===== src/rtl/run_ctrl_pkg.sv =====
// run_ctrl_pkg: shared types and encodings for the run controller.
// Optional feature macro used by run_ctrl: RUN_CTRL_LIMIT_EN (cycle-limit timeout).
package run_ctrl_pkg;

    // Run-controller states; the encoding is also the status-word state field
    typedef enum logic [1:0] {
        ST_IDLE  = 2'd0,
        ST_RUN   = 2'd1,
        ST_DRAIN = 2'd2,
        ST_DONE  = 2'd3
    } state_e;

    // rd_sel encodings
    localparam logic [1:0] SEL_CYCLES = 2'd0;
    localparam logic [1:0] SEL_INSTR  = 2'd1;
    localparam logic [1:0] SEL_STALL  = 2'd2;
    localparam logic [1:0] SEL_STATUS = 2'd3;

    // Status-word bit positions
    localparam int STATUS_STATE_LSB   = 0;
    localparam int STATUS_STATE_MSB   = 1;
    localparam int STATUS_TIMEOUT_BIT = 2;

    // A run is active (counting) in RUN and DRAIN
    function automatic logic is_active(input state_e s);
        return (s == ST_RUN) || (s == ST_DRAIN);
    endfunction

endpackage


===== src/rtl/sat_counter.sv =====
// sat_counter: W-bit counter with synchronous clear and saturating increment.
module sat_counter #(
    parameter int W = 32
) (
    input  logic         clk,
    input  logic         rst_n,
    input  logic         clr,
    input  logic         inc,
    output logic [W-1:0] value
);

    localparam logic [W-1:0] MAX_VAL = {W{1'b1}};

    logic [W-1:0] value_q;
    logic [W-1:0] value_d;

    // Next value: clear wins, otherwise increment unless already at all-ones
    always_comb begin
        value_d = value_q;
        if (clr) begin
            value_d = {W{1'b0}};
        end else if (inc && (value_q != MAX_VAL)) begin
            value_d = value_q + W'(1'b1);
        end else begin
            value_d = value_q;
        end
    end

    // Counter register
    always_ff @(posedge clk or negedge rst_n) begin
        if (!rst_n) begin
            value_q <= {W{1'b0}};
        end else begin
            value_q <= value_d;
        end
    end

    assign value = value_q;

endmodule


===== src/rtl/run_ctrl.sv =====
// run_ctrl: program-run sequencer with cycle / retired-instruction / stall
// counters and a one-cycle-latency counter read port.
// Optional feature macro: RUN_CTRL_LIMIT_EN enables the cycle-limit timeout;
// without it a run ends only on halt and timeout stays 0.
module run_ctrl
    import run_ctrl_pkg::*;
#(
    parameter int CW           = 32,
    parameter int CYCLE_LIMIT  = 100000,
    parameter int DRAIN_CYCLES = 4
) (
    input  logic          clk,
    input  logic          rst_n,
    input  logic          start,
    input  logic          is_halt,
    input  logic          w_v,
    input  logic          stall,
    input  logic          rd_req,
    input  logic [1:0]    rd_sel,
    output logic          rd_ack,
    output logic [CW-1:0] rd_data,
    output logic          running,
    output logic          done,
    output logic          timeout
);

    localparam int DW = (DRAIN_CYCLES > 1) ? $clog2(DRAIN_CYCLES) : 1;
    localparam logic [DW-1:0] DRAIN_LOAD = DW'(DRAIN_CYCLES - 1);

    state_e        state_q, state_d;
    logic [DW-1:0] drain_q, drain_d;
    logic          timeout_q, timeout_d;
    logic          running_q, running_d;
    logic          done_q, done_d;
    logic          rd_ack_q, rd_ack_d;
    logic [CW-1:0] rd_data_q, rd_data_d;

    logic          clr_s;
    logic          limit_hit_s;
    logic          cyc_inc_s, ins_inc_s, stl_inc_s;
    logic [CW-1:0] cyc_cnt_s, ins_cnt_s, stl_cnt_s;

`ifdef RUN_CTRL_LIMIT_EN
    // Compared at 64 bits so a limit beyond the counter range simply never fires
    localparam logic [63:0] LIMIT_M1 = 64'(CYCLE_LIMIT - 1);
    assign limit_hit_s = (64'(cyc_cnt_s) == LIMIT_M1);
`else
    assign limit_hit_s = 1'b0;
`endif

    // Counter increment qualification by state
    assign cyc_inc_s = is_active(state_q);
    assign ins_inc_s = is_active(state_q) && w_v;
    assign stl_inc_s = (state_q == ST_RUN) && stall && !w_v;

    sat_counter #(.W(CW)) u_cyc_cnt (
        .clk(clk), .rst_n(rst_n), .clr(clr_s), .inc(cyc_inc_s), .value(cyc_cnt_s)
    );
    sat_counter #(.W(CW)) u_ins_cnt (
        .clk(clk), .rst_n(rst_n), .clr(clr_s), .inc(ins_inc_s), .value(ins_cnt_s)
    );
    sat_counter #(.W(CW)) u_stl_cnt (
        .clk(clk), .rst_n(rst_n), .clr(clr_s), .inc(stl_inc_s), .value(stl_cnt_s)
    );

    // Next-state logic: run sequencing, drain countdown, timeout flag
    always_comb begin
        state_d   = state_q;
        drain_d   = drain_q;
        timeout_d = timeout_q;
        clr_s     = 1'b0;
        case (state_q)
            ST_IDLE, ST_DONE: begin
                if (start) begin
                    state_d   = ST_RUN;
                    clr_s     = 1'b1;
                    timeout_d = 1'b0;
                end else begin
                    state_d = state_q;
                end
            end
            ST_RUN: begin
                // Halt has priority over the limit in the same cycle
                if (is_halt) begin
                    state_d = ST_DRAIN;
                    drain_d = DRAIN_LOAD;
                end else if (limit_hit_s) begin
                    state_d   = ST_DONE;
                    timeout_d = 1'b1;
                end else begin
                    state_d = ST_RUN;
                end
            end
            ST_DRAIN: begin
                if (drain_q == {DW{1'b0}}) begin
                    state_d = ST_DONE;
                end else begin
                    drain_d = drain_q - DW'(1'b1);
                end
            end
            default: begin
                state_d = ST_IDLE;
            end
        endcase
    end

    // Output next values: status flags from next state, read data from current counters
    always_comb begin
        running_d = is_active(state_d);
        done_d    = (state_d == ST_DONE);
        rd_ack_d  = rd_req;
        rd_data_d = {CW{1'b0}};
        if (rd_req) begin
            case (rd_sel)
                SEL_CYCLES: rd_data_d = cyc_cnt_s;
                SEL_INSTR:  rd_data_d = ins_cnt_s;
                SEL_STALL:  rd_data_d = stl_cnt_s;
                SEL_STATUS: begin
                    rd_data_d[STATUS_STATE_MSB:STATUS_STATE_LSB] = state_q;
                    rd_data_d[STATUS_TIMEOUT_BIT]                = timeout_q;
                end
                default:    rd_data_d = {CW{1'b0}};
            endcase
        end else begin
            rd_data_d = {CW{1'b0}};
        end
    end

    // State and output registers
    always_ff @(posedge clk or negedge rst_n) begin
        if (!rst_n) begin
            state_q   <= ST_IDLE;
            drain_q   <= {DW{1'b0}};
            timeout_q <= 1'b0;
            running_q <= 1'b0;
            done_q    <= 1'b0;
            rd_ack_q  <= 1'b0;
            rd_data_q <= {CW{1'b0}};
        end else begin
            state_q   <= state_d;
            drain_q   <= drain_d;
            timeout_q <= timeout_d;
            running_q <= running_d;
            done_q    <= done_d;
            rd_ack_q  <= rd_ack_d;
            rd_data_q <= rd_data_d;
        end
    end

    assign running = running_q;
    assign done    = done_q;
    assign timeout = timeout_q;
    assign rd_ack  = rd_ack_q;
    assign rd_data = rd_data_q;

endmodule


===== config.mk =====
export PLATFORM = ihp-sg13g2
export DESIGN_NAME = run_ctrl
export DESIGN_NICKNAME = d
export VERILOG_FILES = /design/src/rtl/run_ctrl_pkg.sv /design/src/rtl/sat_counter.sv /design/src/rtl/run_ctrl.sv
export SDC_FILE = /design/constraint.sdc
export NUM_CORES = 1
export LEC_CHECK = 0
export BUFFER_PORTS_ARGS = -buffer_cell sg13g2_buf_4
export CAP_MARGIN = 20
export CORE_ASPECT_RATIO = 0.75
export CORE_MARGIN = 25
export CORE_UTILIZATION = 60
export DETAILED_ROUTE_END_ITERATION = 8
export PLACE_DENSITY_LB_ADDON = 0.15
export REMOVE_ABC_BUFFERS = 1
export SKIP_CTS_REPAIR_TIMING = 1
export SLEW_MARGIN = 10
export SYNTH_ARGS = -nofsm -noshare
export SYNTH_HDL_FRONTEND = slang
export SYNTH_SLANG_ARGS = --single-unit

===== constraint.sdc =====
create_clock -name clk -period 1.9 [get_ports clk]
set_input_delay 0.38 -clock clk [delete_from_list [all_inputs] [get_ports clk]]
set_output_delay 0.38 -clock clk [all_outputs]
set_load 0.03 [all_outputs]

==> impl_results.md, run 1 <==
- Distinct cells, synth: 36
- Hold_ws: 0.120 ns
- GR Metal2 Demand/Resource: 0.214
- Clk buf depth: 3
- Core Rows: 33
- CP delay by family, top: simple AND/OR/NAND/NOR gates
- Endpoint of the lowest-slack register-to-register path: u_cyc_cnt.value[20]
- Skew-Pair Late Insertion Delay: 0.37 ns
- Largest net degree at the start of global routing: 17
- Initial antenna violation count: 0
- VDD IR max: 11.3 mV
- Final hold viol count: 0
- Die Ht: 177 um
- Top-area cell type share of the netlist area: 0.514
- PnR Total Power: 8.56 mW
- CP endpoint kind: flop
- Metal3 Use GR: 0.139
- Sequential share of power: 0.487
- Share of cells above drive strength 1: 0.125
- Largest area contributor in the netlist: dfrbpq_1
- CTS tree: built
- Fin Setup TNS: 0 ns
- DRC: 0
- Wire per inst: 29.1 um
- CP bufs+invs: 1
- Grt peak-use layer: Metal2
- Num ports: 45
- H-tree levels: 5
- CTS Sinks: 135
- DRT iter0 DRCs: 332
- Tapcell Cnt: 0
- Critical path's slowest cell: nand3b_1
- Vias in the first global route: 5,878
- HPWL Detailed: 18,500 um
- R2R depth: 7
- RSZ-0062 raised after global routing: false
- CP max FO: 8
- Failing checks: fanout limit
- Drt total wl: 24,800 um
- Final Util: 0.714
- Critical path arrival: 1.89 ns
- CP required: 2.14 ns
- Fmax: 0.607 GHz
- Ant. Diodes: 0
- Metal4 usage: 0.00229
- Leak: 486 nW
- Final nets: 858
- Most common cell in the netlist: dfrbpq_1
- Initial Util: 0.612
- Area growth, synth to finish: 16.8%
- Switching Fraction: 0.201
- Num CTS Buffers: 49
- Sw power: 1.72 mW
- DR vias: 5,723
- Syn avg cell area: 17.5 sq um
- Internal power: 6.84 mW
- GRT Total Usage: 0.0866
- Slew HR: 0.827
- DIE AREA: 0.0387 sq mm
- Critical path cell sequence: and4_1 -> nand4_1 -> nand3b_1 -> buf_1 -> nor4_1 -> xor2_1 -> and2_1
- Post-Syn Instances: 736
- Comb pwr share: 0.099
- Horiz. Die Dim: 219 um
- Clk slew on worst S/H paths: 0.03 ns
- Most frequent cells after synthesis: 135 x dfrbpq_1, 96 x nor2_1, 49 x nand3_1
- Fin crit share: 0.867
- Fin Clk Skew: 0.0134 ns
- WS Path Type: flop to flop
- Worst Max-Slew Pin Slew: 0.433 ns
- Vias/cell: 6.70
- Clk pwr share: 0.414
- Power Dens Cells: 570 mW/mm^2
- HP Class: input pin to flop
- Yosys reg bits: 135
- Port bufs: 43
- Kind of start point of the critical path: flop
- Max-fanout violation count: 1
- Status: complete, but fails checks
- RR Startpoint: u_cyc_cnt.value[7]
- Worst Hold Launch: rd_req
- Max-Cap Viols: 0
- Root Driver: buf_8
- R2R Setup Slk: 0.25 ns
- Sequential area share after synthesis: 0.514
- Final Slew Violations: 0
- Hold Path Sink: rd_ack
- Design Area, Final: 0.0150 sq mm
- Main synth FF type: dfrbpq_1
- Synth warn: 1
- Synth top area cells: dfrbpq_1 51%, nor2_1 5.4%, xor2_1 5.0%
- Minimum clock period: 1.65 ns
- Mapped cell area: 0.0129 sq mm
- Initial DRT Pass Iterations: 4
- Routed Antenna Nets: 0
- WHS Path Cells: 1
- Placed Instance Area: 0.0135 sq mm
- Final Wtd Congestion: 0.485
- First-pass GRT wire length: 39,000 um
- Core area: 0.0210 sq mm
- Aggregate global routing overflow: 0
- Crit path largest cell delay: 0.25 ns
- Final Setup Violations: 0
sequential cells by signal, indices dropped and copies added (netlist names):
name and cells:
rd_data 32, u_cyc_cnt.value 32, u_ins_cnt.value 32, u_stl_cnt.value 32, drain_q 2, state_q 2
done 1, rd_ack 1, running 1
per-layer routing:
layer | vias to the layer above | routed length (um)
Metal1 | 2904 | -
Metal2 | 2682 | 13000
Metal3 | 137 | 11100
Metal4 | 0 | 687
Metal5 | - | 0
layout by cell type (no fill, tap or decap), types with 25 or more instances in the layout:
master    synthesis  final
nand2_1          31     31
dfrbpq_1        135    135
inv_1            18     25
xor2_1           44     44
nor2_1           96     96
buf_4             5     43
mux2_1           25     25
a22oi_1          32     32
buf_8             6     33
nor2b_1          36     36
nand3_1          49     49
buf_1            35     73
nand4_1          47     47
o21ai_1          29     29
power by group through the flow:
stage / clock network [mW] / registers, mW / logic, mW
after floorplan: 0 / 4.20 / 0.398
after global placement: 0 / 4.19 / 0.809
after detailed placement: 0 / 4.19 / 0.829
after CTS: 3.56 / 4.16 / 0.840
after global routing: 3.71 / 4.18 / 0.929
final: 3.54 / 4.17 / 0.849
logic make-up (layout without fill, tap and decap cells):
group	Yosys count	count (layout)	synth area share
simple gates	353	353	0.255
flops	135	135	0.514
buf+inv	78	196	0.0539
compound gates	75	75	0.0588
xor+xnor	67	67	0.0756
mux	27	27	0.0412
other cells	1	1	0.000565
cell type report:
cell class              count  area (sq um)
flip-flops and latches    135          6610
fillers                   903          6000
multi-input cells         522          5540
clock buffers              49          1500
repair buffers            122          1210
inverters                  18          98.0
clock inverters             7          38.1
tie cells                   1          7.26
worst max-delay path by stage:
stage	start	endpoint	slack, ns	cells after the start
2_1_floorplan	state_q[0]	u_stl_cnt.value[12]	-0.69	4
3_3_place_gp	u_cyc_cnt.value[7]	u_cyc_cnt.value[20]	0.26	7
3_5_place_dp	w_v	u_stl_cnt.value[22]	0.25	7
4_1_cts	u_cyc_cnt.value[7]	u_cyc_cnt.value[20]	0.27	7
5_1_grt	u_stl_cnt.value[0]	u_stl_cnt.value[17]	0.09	7
6_report	u_cyc_cnt.value[7]	u_cyc_cnt.value[20]	0.25	7
through the flow:
step	worst slack (ns)	cells
final	0.252	854
after global routing	0.0866	854
after CTS	0.268	854
after detailed placement	0.252	798
after global placement	0.255	798
after floorplan	-0.690	676
No activity file was read; power rests on OpenSTA's default activity.
==> run 2: changes to the inputs <==
--- a/config.mk
+++ b/config.mk
@@ -5,11 +5,11 @@
 export SDC_FILE = /design/constraint.sdc
 export NUM_CORES = 1
 export LEC_CHECK = 0
+export ABC_AREA = 1
 export BUFFER_PORTS_ARGS = -buffer_cell sg13g2_buf_4
 export CAP_MARGIN = 20
 export CORE_ASPECT_RATIO = 0.75
-export CORE_MARGIN = 25
-export CORE_UTILIZATION = 60
+export CORE_UTILIZATION = 61
 export DETAILED_ROUTE_END_ITERATION = 8
 export PLACE_DENSITY_LB_ADDON = 0.15
 export REMOVE_ABC_BUFFERS = 1
==> run 2 against run 1 <==
Compared with the run above: the flow finishes with violations (fanout limit, setup timing); highest routed layer is now Metal5; synthesized area rose by 1.3%; global-route usage rose by 3.5 points; sequential cell count did not move; count of clock-buffer cells in the layout did not move; sequential share of layout area fell by 6.0 points; register-to-register slack got worse by 0.70 ns; critical endpoint is now u_stl_cnt.value[15]; utilization rose by 12 points; sequential power fell by 1%; non-clock buffer count rose by 154.
==> impl_results.md, run 2 <==
- Status: complete, but fails checks (unchanged)
- Failing checks: fanout limit, setup timing (was fanout limit)
- Num ports: 45 (unchanged)
- Max-fanout violation count: 1 (unchanged)
- Initial Util: 0.621 (was 0.612)
- Vias/cell: 6.57 (was 6.70)
- Sequential cell area: 0.00662 sq mm (was 0.00661 sq mm)
- Critical path arrival: 2.59 ns (was 1.89 ns)
- Metal4 wire length: 2970 um (was 687 um)
- Final hold viol count: 0 (unchanged)
- Syn avg cell area: 14.5 sq um (was 17.5 sq um)
- Hold Path Sink: rd_ack (unchanged)
- Kind of start point of the critical path: flop (unchanged)
- R2R depth: 17 (was 7)
- Fin worst setup slack: -0.447 ns (was 0.252 ns)
- CP endpoint kind: flop (unchanged)
- Wire length on Metal2: 16,100 um (was 13,000 um)
- Final Setup Violations: 96 (was 0)
- Minimum clock period: 2.35 ns (was 1.65 ns)
- Initial antenna violation count: 0 (unchanged)
- Root Driver: buf_8 (unchanged)
- DR WL Metal3: 14,000 um (was 11,100 um)
- HPWL Detailed: 21,700 um (was 18,500 um)
- Synth top area cells: dfrbpq_1 51%, nand2_1 8.8%, nor2_1 6.2% (was dfrbpq_1 51%, nor2_1 5.4%, xor2_1 5.0%)
- Sequential area share after synthesis: 0.508 (was 0.514)
- Core Rows: 33 (unchanged)
- Distinct cells, synth: 29 (was 36)
- GRT Total Usage: 0.122 (was 0.0866)
- Post-Syn Instances: 897 (was 736)
- Leak: 379 nW (was 486 nW)
- Max-Cap Viols: 0 (unchanged)
- Worst Hold Launch: rd_req (unchanged)
- Skew-Pair Late Insertion Delay: 0.37 ns (about the same)
- Top-area cell type share of the netlist area: 0.508 (was 0.514)
- Horiz. Die Dim: 204 um (was 219 um)
- DRT iter0 DRCs: 685 (was 332)
- Clk buf depth: 3 (unchanged)
- Fmax: 0.426 GHz (was 0.607 GHz)
- Fin Clk Skew: 0.0126 ns (was 0.0134 ns)
- Num CTS Buffers: 49 (unchanged)
- WS Path Type: flop to flop (unchanged)
- Final Util: 0.830 (was 0.714)
- Fillers: 723 (was 903)
- Most frequent cells after synthesis: 158 x nand2_1, 135 x dfrbpq_1, 112 x nor2_1 (was 135 x dfrbpq_1, 96 x nor2_1, 49 x nand3_1)
- DIE AREA: 0.0329 sq mm (was 0.0387 sq mm)
- Tapcell Cnt: 0 (unchanged)
- Mapped cell area: 0.0130 sq mm (was 0.0129 sq mm)
- PnR Total Power: 9.87 mW (was 8.56 mW)
- Most common cell after layout, fill and taps aside: buf_1 (was dfrbpq_1)
- HP Class: input pin to flop (unchanged)
- Main synth FF type: dfrbpq_1 (unchanged)
- CP max FO: 7 (was 8)
- Drt total wl: 33,200 um (was 24,800 um)
- WHS Path Cells: 1 (unchanged)
- Largest area contributor in the netlist: dfrbpq_1 (unchanged)
- CP required: 2.14 ns (about the same)
- Wire per inst: 28.1 um (was 29.1 um)
- Vias in the first global route: 7,219 (was 5,878)
- Metal3 Use GR: 0.190 (was 0.139)
- R2R Setup Slk: -0.45 ns (was 0.25 ns)
- Ant. Diodes: 0 (unchanged)
- CTS Sinks: 135 (unchanged)
- Routed Antenna Nets: 0 (unchanged)
- CTS tree: built (unchanged)
- Synth warn: 1 (unchanged)
- Core area: 0.0210 sq mm (about the same)
- RR Startpoint: u_stl_cnt.value[2] (was u_cyc_cnt.value[7])
- Most common cell in the netlist: nand2_1 (was dfrbpq_1)
- Die Ht: 162 um (was 177 um)
- Yosys reg bits: 135 (unchanged)
- Endpoint of the lowest-slack register-to-register path: u_stl_cnt.value[15] (was u_cyc_cnt.value[20])
- Aggregate global routing overflow: 0 (unchanged)
- Initial DRT Pass Iterations: 5 (was 4)
- H-tree levels: 5 (unchanged)
- Worst Max-Slew Pin Slew: 0.351 ns (was 0.433 ns)
- GR Metal2 Demand/Resource: 0.305 (was 0.214)
- DRC: 0 (unchanged)
- Power Dens Cells: 567 mW/mm^2 (was 570 mW/mm^2)
- Multi-input gate area: 0.00568 sq mm (was 0.00554 sq mm)
- Area growth, synth to finish: 33.5% (was 16.8%)
- Final Wtd Congestion: 0.479 (was 0.485)
- Grt peak-use layer: Metal2 (unchanged)
- Share of cells above drive strength 1: 0.224 (was 0.125)
- Slew HR: 0.860 (was 0.827)
- RSZ-0062 raised after global routing: true (was false)
- DR vias: 7,762 (was 5,723)
- Metal4 usage: 0.00646 (was 0.00229)
- Clk slew on worst S/H paths: 0.03 ns (about the same)
- Final Slew Violations: 0 (unchanged)
- Fin crit share: 1.24 (was 0.867)
- Port bufs: 43 (unchanged)
- Largest net degree at the start of global routing: 17 (unchanged)
- VDD IR max: 17.3 mV (was 11.3 mV)
- First-pass GRT wire length: 47,000 um (was 39,000 um)
- Most frequent cells in the layout: 178 x buf_1, 145 x nand2_1, 132 x dfrbpq_1 (was 135 x dfrbpq_1, 96 x nor2_1, 73 x buf_1)
- Final nets: 1,185 (was 858)
[run 2: kinds of logic (layout without fill, tap and decap cells)]
| logic type | count (synthesis) | count (layout) | share of synthesized area |
|---|---|---|---|
| flops | 135 | 135 | 0.508 |
| compound gates | 166 | 166 | 0.122 |
| buf+inv | 155 | 439 | 0.0789 |
| other cells | 1 | 1 | 0.000557 |
| xor+xnor | 5 | 5 | 0.00557 |
| simple gates | 435 | 435 | 0.285 |
[run 2: how the worst max path moves through the flow]
stage                        from             endpoint  slack [ns]  cells past startpoint
3_3_place_gp   u_cyc_cnt.value[0]  u_cyc_cnt.value[23]       -0.42                     15
5_1_grt        u_stl_cnt.value[2]  u_stl_cnt.value[15]       -0.69                     17
4_1_cts        u_cyc_cnt.value[0]  u_cyc_cnt.value[22]       -0.52                     15
6_report       u_stl_cnt.value[2]  u_stl_cnt.value[15]       -0.45                     17
3_5_place_dp   u_cyc_cnt.value[0]  u_cyc_cnt.value[23]       -0.45                     15
2_1_floorplan          state_q[1]           drain_q[1]       -1.20                     12
[run 2: layout make-up]
class	instances	share of cell area
clock inverter	7	0.00219
inverter	107	0.0342
tie	1	0.000417
timing repair buffer	276	0.169
multi-input combinational	606	0.327
clock buffer	49	0.0865
sequential	135	0.381
[run 2: metal layers]
layer,vias up,part of all wire
Metal3,492,0.42
Metal1,3625,-
Metal4,7,0.089
Metal5,-,0.0026
Metal2,3638,0.48
[run 2: worst max-delay path, cell delays in order (launching register included)]
cell      delay, ns
dfrbpq_1       0.20
nor2b_2        0.13
nand4_1        0.20
buf_4          0.13
nor3_2         0.10
nand4_1        0.13
buf_2          0.12
nor3_2         0.11
nand4_1        0.11
buf_2          0.11
nor3_2         0.10
nand4_1        0.22
nand2_2        0.10
buf_8          0.11
nand2_2        0.10
buf_4          0.13
nand3_1        0.06
nand2_1        0.06
[run 2: power breakdown]
group / switching, mW / total (mW) / internal (mW)
Combinational: 1.27 / 2.15 / 0.877
Clock: 1.09 / 3.59 / 2.50
Sequential: 0.0592 / 4.13 / 4.07
[run 2: per-stage QoR]
| step | hold slack [ns] | TNS [ns] | cells | worst slack, ns | area, sq um |
|---|---|---|---|---|---|
| finish | 0.109 | -33.35 | 1181 | -0.447 | 17400 |
| global route | 0.0872 | -49.18 | 1181 | -0.687 | 17400 |
| CTS | 0.0942 | -23.94 | 1134 | -0.519 | 16300 |
| detailed placement | 0.297 | -20.54 | 1078 | -0.455 | 14800 |
| global placement | 0.296 | -16.12 | 1078 | -0.420 | 14800 |
| floorplan | 0.276 | -62.63 | 849 | -1.20 | 12600 |
==> run 3: changes to the inputs <==
==> constraint.sdc (replaced) <==
create_clock -name clk -period 2.2 [get_ports clk]
set_input_delay 0.44 -clock clk [delete_from_list [all_inputs] [get_ports clk]]
set_output_delay 0.44 -clock clk [all_outputs]
set_load 0.03 [all_outputs]
==> run 3 against run 2 <==
Compared with the run above: the run still ends with fanout limit, setup timing unresolved; clock skew down 0.0059 ns; design area is 0.43% lower; maximum frequency down 2.2%; critical path type unchanged; critical endpoint is now u_ins_cnt.value[10].
==> impl_results.md, run 3 (same netlist as run 2, synthesis figures left out) <==
- Status: complete, but fails checks (unchanged)
- Failing checks: fanout limit, setup timing (unchanged)
- DRC: 0 (unchanged)
- Port bufs: 43 (unchanged)
- Comb pwr share: 0.217 (was 0.218)
- Die Ht: 162 um (unchanged)
- Clk slew on worst S/H paths: 0.03 ns (about the same)
- Fin Clk Skew: 0.00674 ns (was 0.0126 ns)
- Final Util: 0.826 (was 0.830)
- Fin crit share: 1.09 (was 1.24)
- Vias in the first global route: 6,902 (was 7,219)
- Drt total wl: 32,000 um (was 33,200 um)
- GRT Total Usage: 0.117 (was 0.122)
- Largest net degree at the start of global routing: 17 (unchanged)
- Crit path largest cell delay: 0.18 ns (was 0.22 ns)
- DIE AREA: 0.0329 sq mm (unchanged)
- Num CTS Buffers: 49 (unchanged)
- Routed Antenna Nets: 0 (unchanged)
- Vias/cell: 6.57 (about the same)
- Num ports: 45 (unchanged)
- Slew HR: 0.815 (was 0.860)
- Initial Util: 0.621 (unchanged)
- HPWL Detailed: 20,600 um (was 21,700 um)
- Minimum clock period: 2.40 ns (was 2.35 ns)
- Final nets: 1,188 (was 1,185)
- DP Cell Count: 1,029 (was 1,078)
- Most frequent cells in the layout: 181 x buf_1, 144 x nand2_1, 127 x dfrbpq_1 (was 178 x buf_1, 145 x nand2_1, 132 x dfrbpq_1)
- WS Path Type: flop to flop (unchanged)
- Root Driver: buf_8 (unchanged)
- Aggregate global routing overflow: 0 (unchanged)
- CP max FO: 4 (was 7)
- Hold_ws: 0.162 ns (was 0.109 ns)
- Final cell count without fillers: 1,184 (was 1,181)
- Internal power: 6.50 mW (was 7.45 mW)
- HP Class: input pin to flop (unchanged)
- Share of cells above drive strength 1: 0.209 (was 0.224)
- H-tree levels: 5 (unchanged)
- DR vias: 7,779 (was 7,762)
- Leak: 384 nW (was 379 nW)
- Critical path's slowest cell: dfrbpq_1 (was nand4_1)
- Sequential share of power: 0.421 (was 0.418)
- Ant. Diodes: 0 (unchanged)
- Tapcell Cnt: 0 (unchanged)
- Final Wtd Congestion: 0.469 (was 0.479)
- Final hold viol count: 0 (unchanged)
- Clk buf depth: 3 (unchanged)
- Initial antenna violation count: 0 (unchanged)
- Skew-Pair Late Insertion Delay: 0.37 ns (about the same)
- Final Setup Violations: 66 (was 96)
- VDD IR max: 14.1 mV (was 17.3 mV)
- CP endpoint kind: flop (unchanged)
- DRT iter0 DRCs: 744 (was 685)
- Area growth, synth to finish: 33.0% (was 33.5%)
- Most frequent CP cell: buf_1 (was nand4_1)
- Initial DRT Pass Iterations: 5 (unchanged)
- Core area: 0.0210 sq mm (unchanged)
- Kind of start point of the critical path: flop (unchanged)
- Most common cell after layout, fill and taps aside: buf_1 (unchanged)
- CTS Sinks: 135 (unchanged)
- Horiz. Die Dim: 204 um (unchanged)
- Sw power: 2.02 mW (was 2.42 mW)
- Max-Cap Viols: 0 (unchanged)
- Fin worst setup slack: -0.200 ns (was -0.447 ns)
- Fmax: 0.417 GHz (was 0.426 GHz)
- Switching Fraction: 0.238 (was 0.245)
- Worst Max-Slew Pin Slew: 0.463 ns (was 0.351 ns)
- Max-fanout violation count: 1 (unchanged)
- Power Dens Cells: 492 mW/mm^2 (was 567 mW/mm^2)
- Core Rows: 33 (unchanged)
- Final Slew Violations: 0 (unchanged)
- CTS tree: built (unchanged)
- First-pass GRT wire length: 45,300 um (was 47,000 um)
- RSZ-0062 raised after global routing: true (unchanged)
- Clk pwr share: 0.362 (was 0.364)
- CP required: 2.44 ns (was 2.14 ns)
- Wire per inst: 27.1 um (was 28.1 um)
- Critical path arrival: 2.64 ns (was 2.59 ns)
==> run 3: through the flow <==
stage	setup slack, ns	setup TNS, ns	area (sq um)	power (mW)
floorplan	-0.904	-32.38	12600	4.30
global placement	-0.144	-4.86	14500	4.86
detailed placement	-0.158	-5.86	14500	4.91
CTS	-0.210	-8.39	16000	7.98
global route	-0.370	-14.53	17300	8.77
finish	-0.200	-3.24	17300	8.52
==> run 3: critical path: cells and delay by family, from the launching register on <==
| family | cells | cell delay, ns |
|---|---|---|
| AND/OR/NAND/NOR | 6 | 0.60 |
| buffers and inverters | 20 | 1.45 |
| AO/OA/AOI/OAI | 1 | 0.04 |
| flip-flops | 1 | 0.18 |
==> run 3: power groups by stage <==
| stage | logic (mW) | registers, mW | clock network, mW |
|---|---|---|---|
| 3_5_place_dp | 1.30 | 3.60 | 0 |
| 2_1_floorplan | 0.690 | 3.61 | 0 |
| 3_3_place_gp | 1.26 | 3.59 | 0 |
| 6_report | 1.85 | 3.59 | 3.08 |
| 5_1_grt | 1.98 | 3.59 | 3.21 |
| 4_1_cts | 1.32 | 3.58 | 3.08 |
==> run 3: final timing paths <==
path | from | depth (start not counted) | slack, ns | to
max in group asynchronous | rst_n | 3 | 1.28 | u_cyc_cnt.value[17]
min | rd_req | 1 | 0.16 | rd_ack
min reg2reg | drain_q[1] | 2 | 0.32 | drain_q[1]
max | u_ins_cnt.value[3] | 27 | -0.20 | u_ins_cnt.value[10]
min in group asynchronous | rst_n | 1 | 0.30 | u_ins_cnt.value[28]
max reg2reg | u_ins_cnt.value[3] | 27 | -0.20 | u_ins_cnt.value[10]
==> run 3: layer usage <==
layer   up-vias  wire, um  track usage
Metal5        -        96            0
Metal4       11      3010      0.00357
Metal3      533     13700        0.189
Metal2     3603     15300        0.288
Metal1     3632         -            -
==> run 3: area by class of cell <==
cell class | instances | area, sq um
sequential | 135 | 6630
timing repair buffer | 279 | 2950
clock inverter | 7 | 38.1
tie | 1 | 7.26
inverter | 107 | 588
fill | 695 | 3640
multi-input combinational | 606 | 5600
clock buffer | 49 | 1500
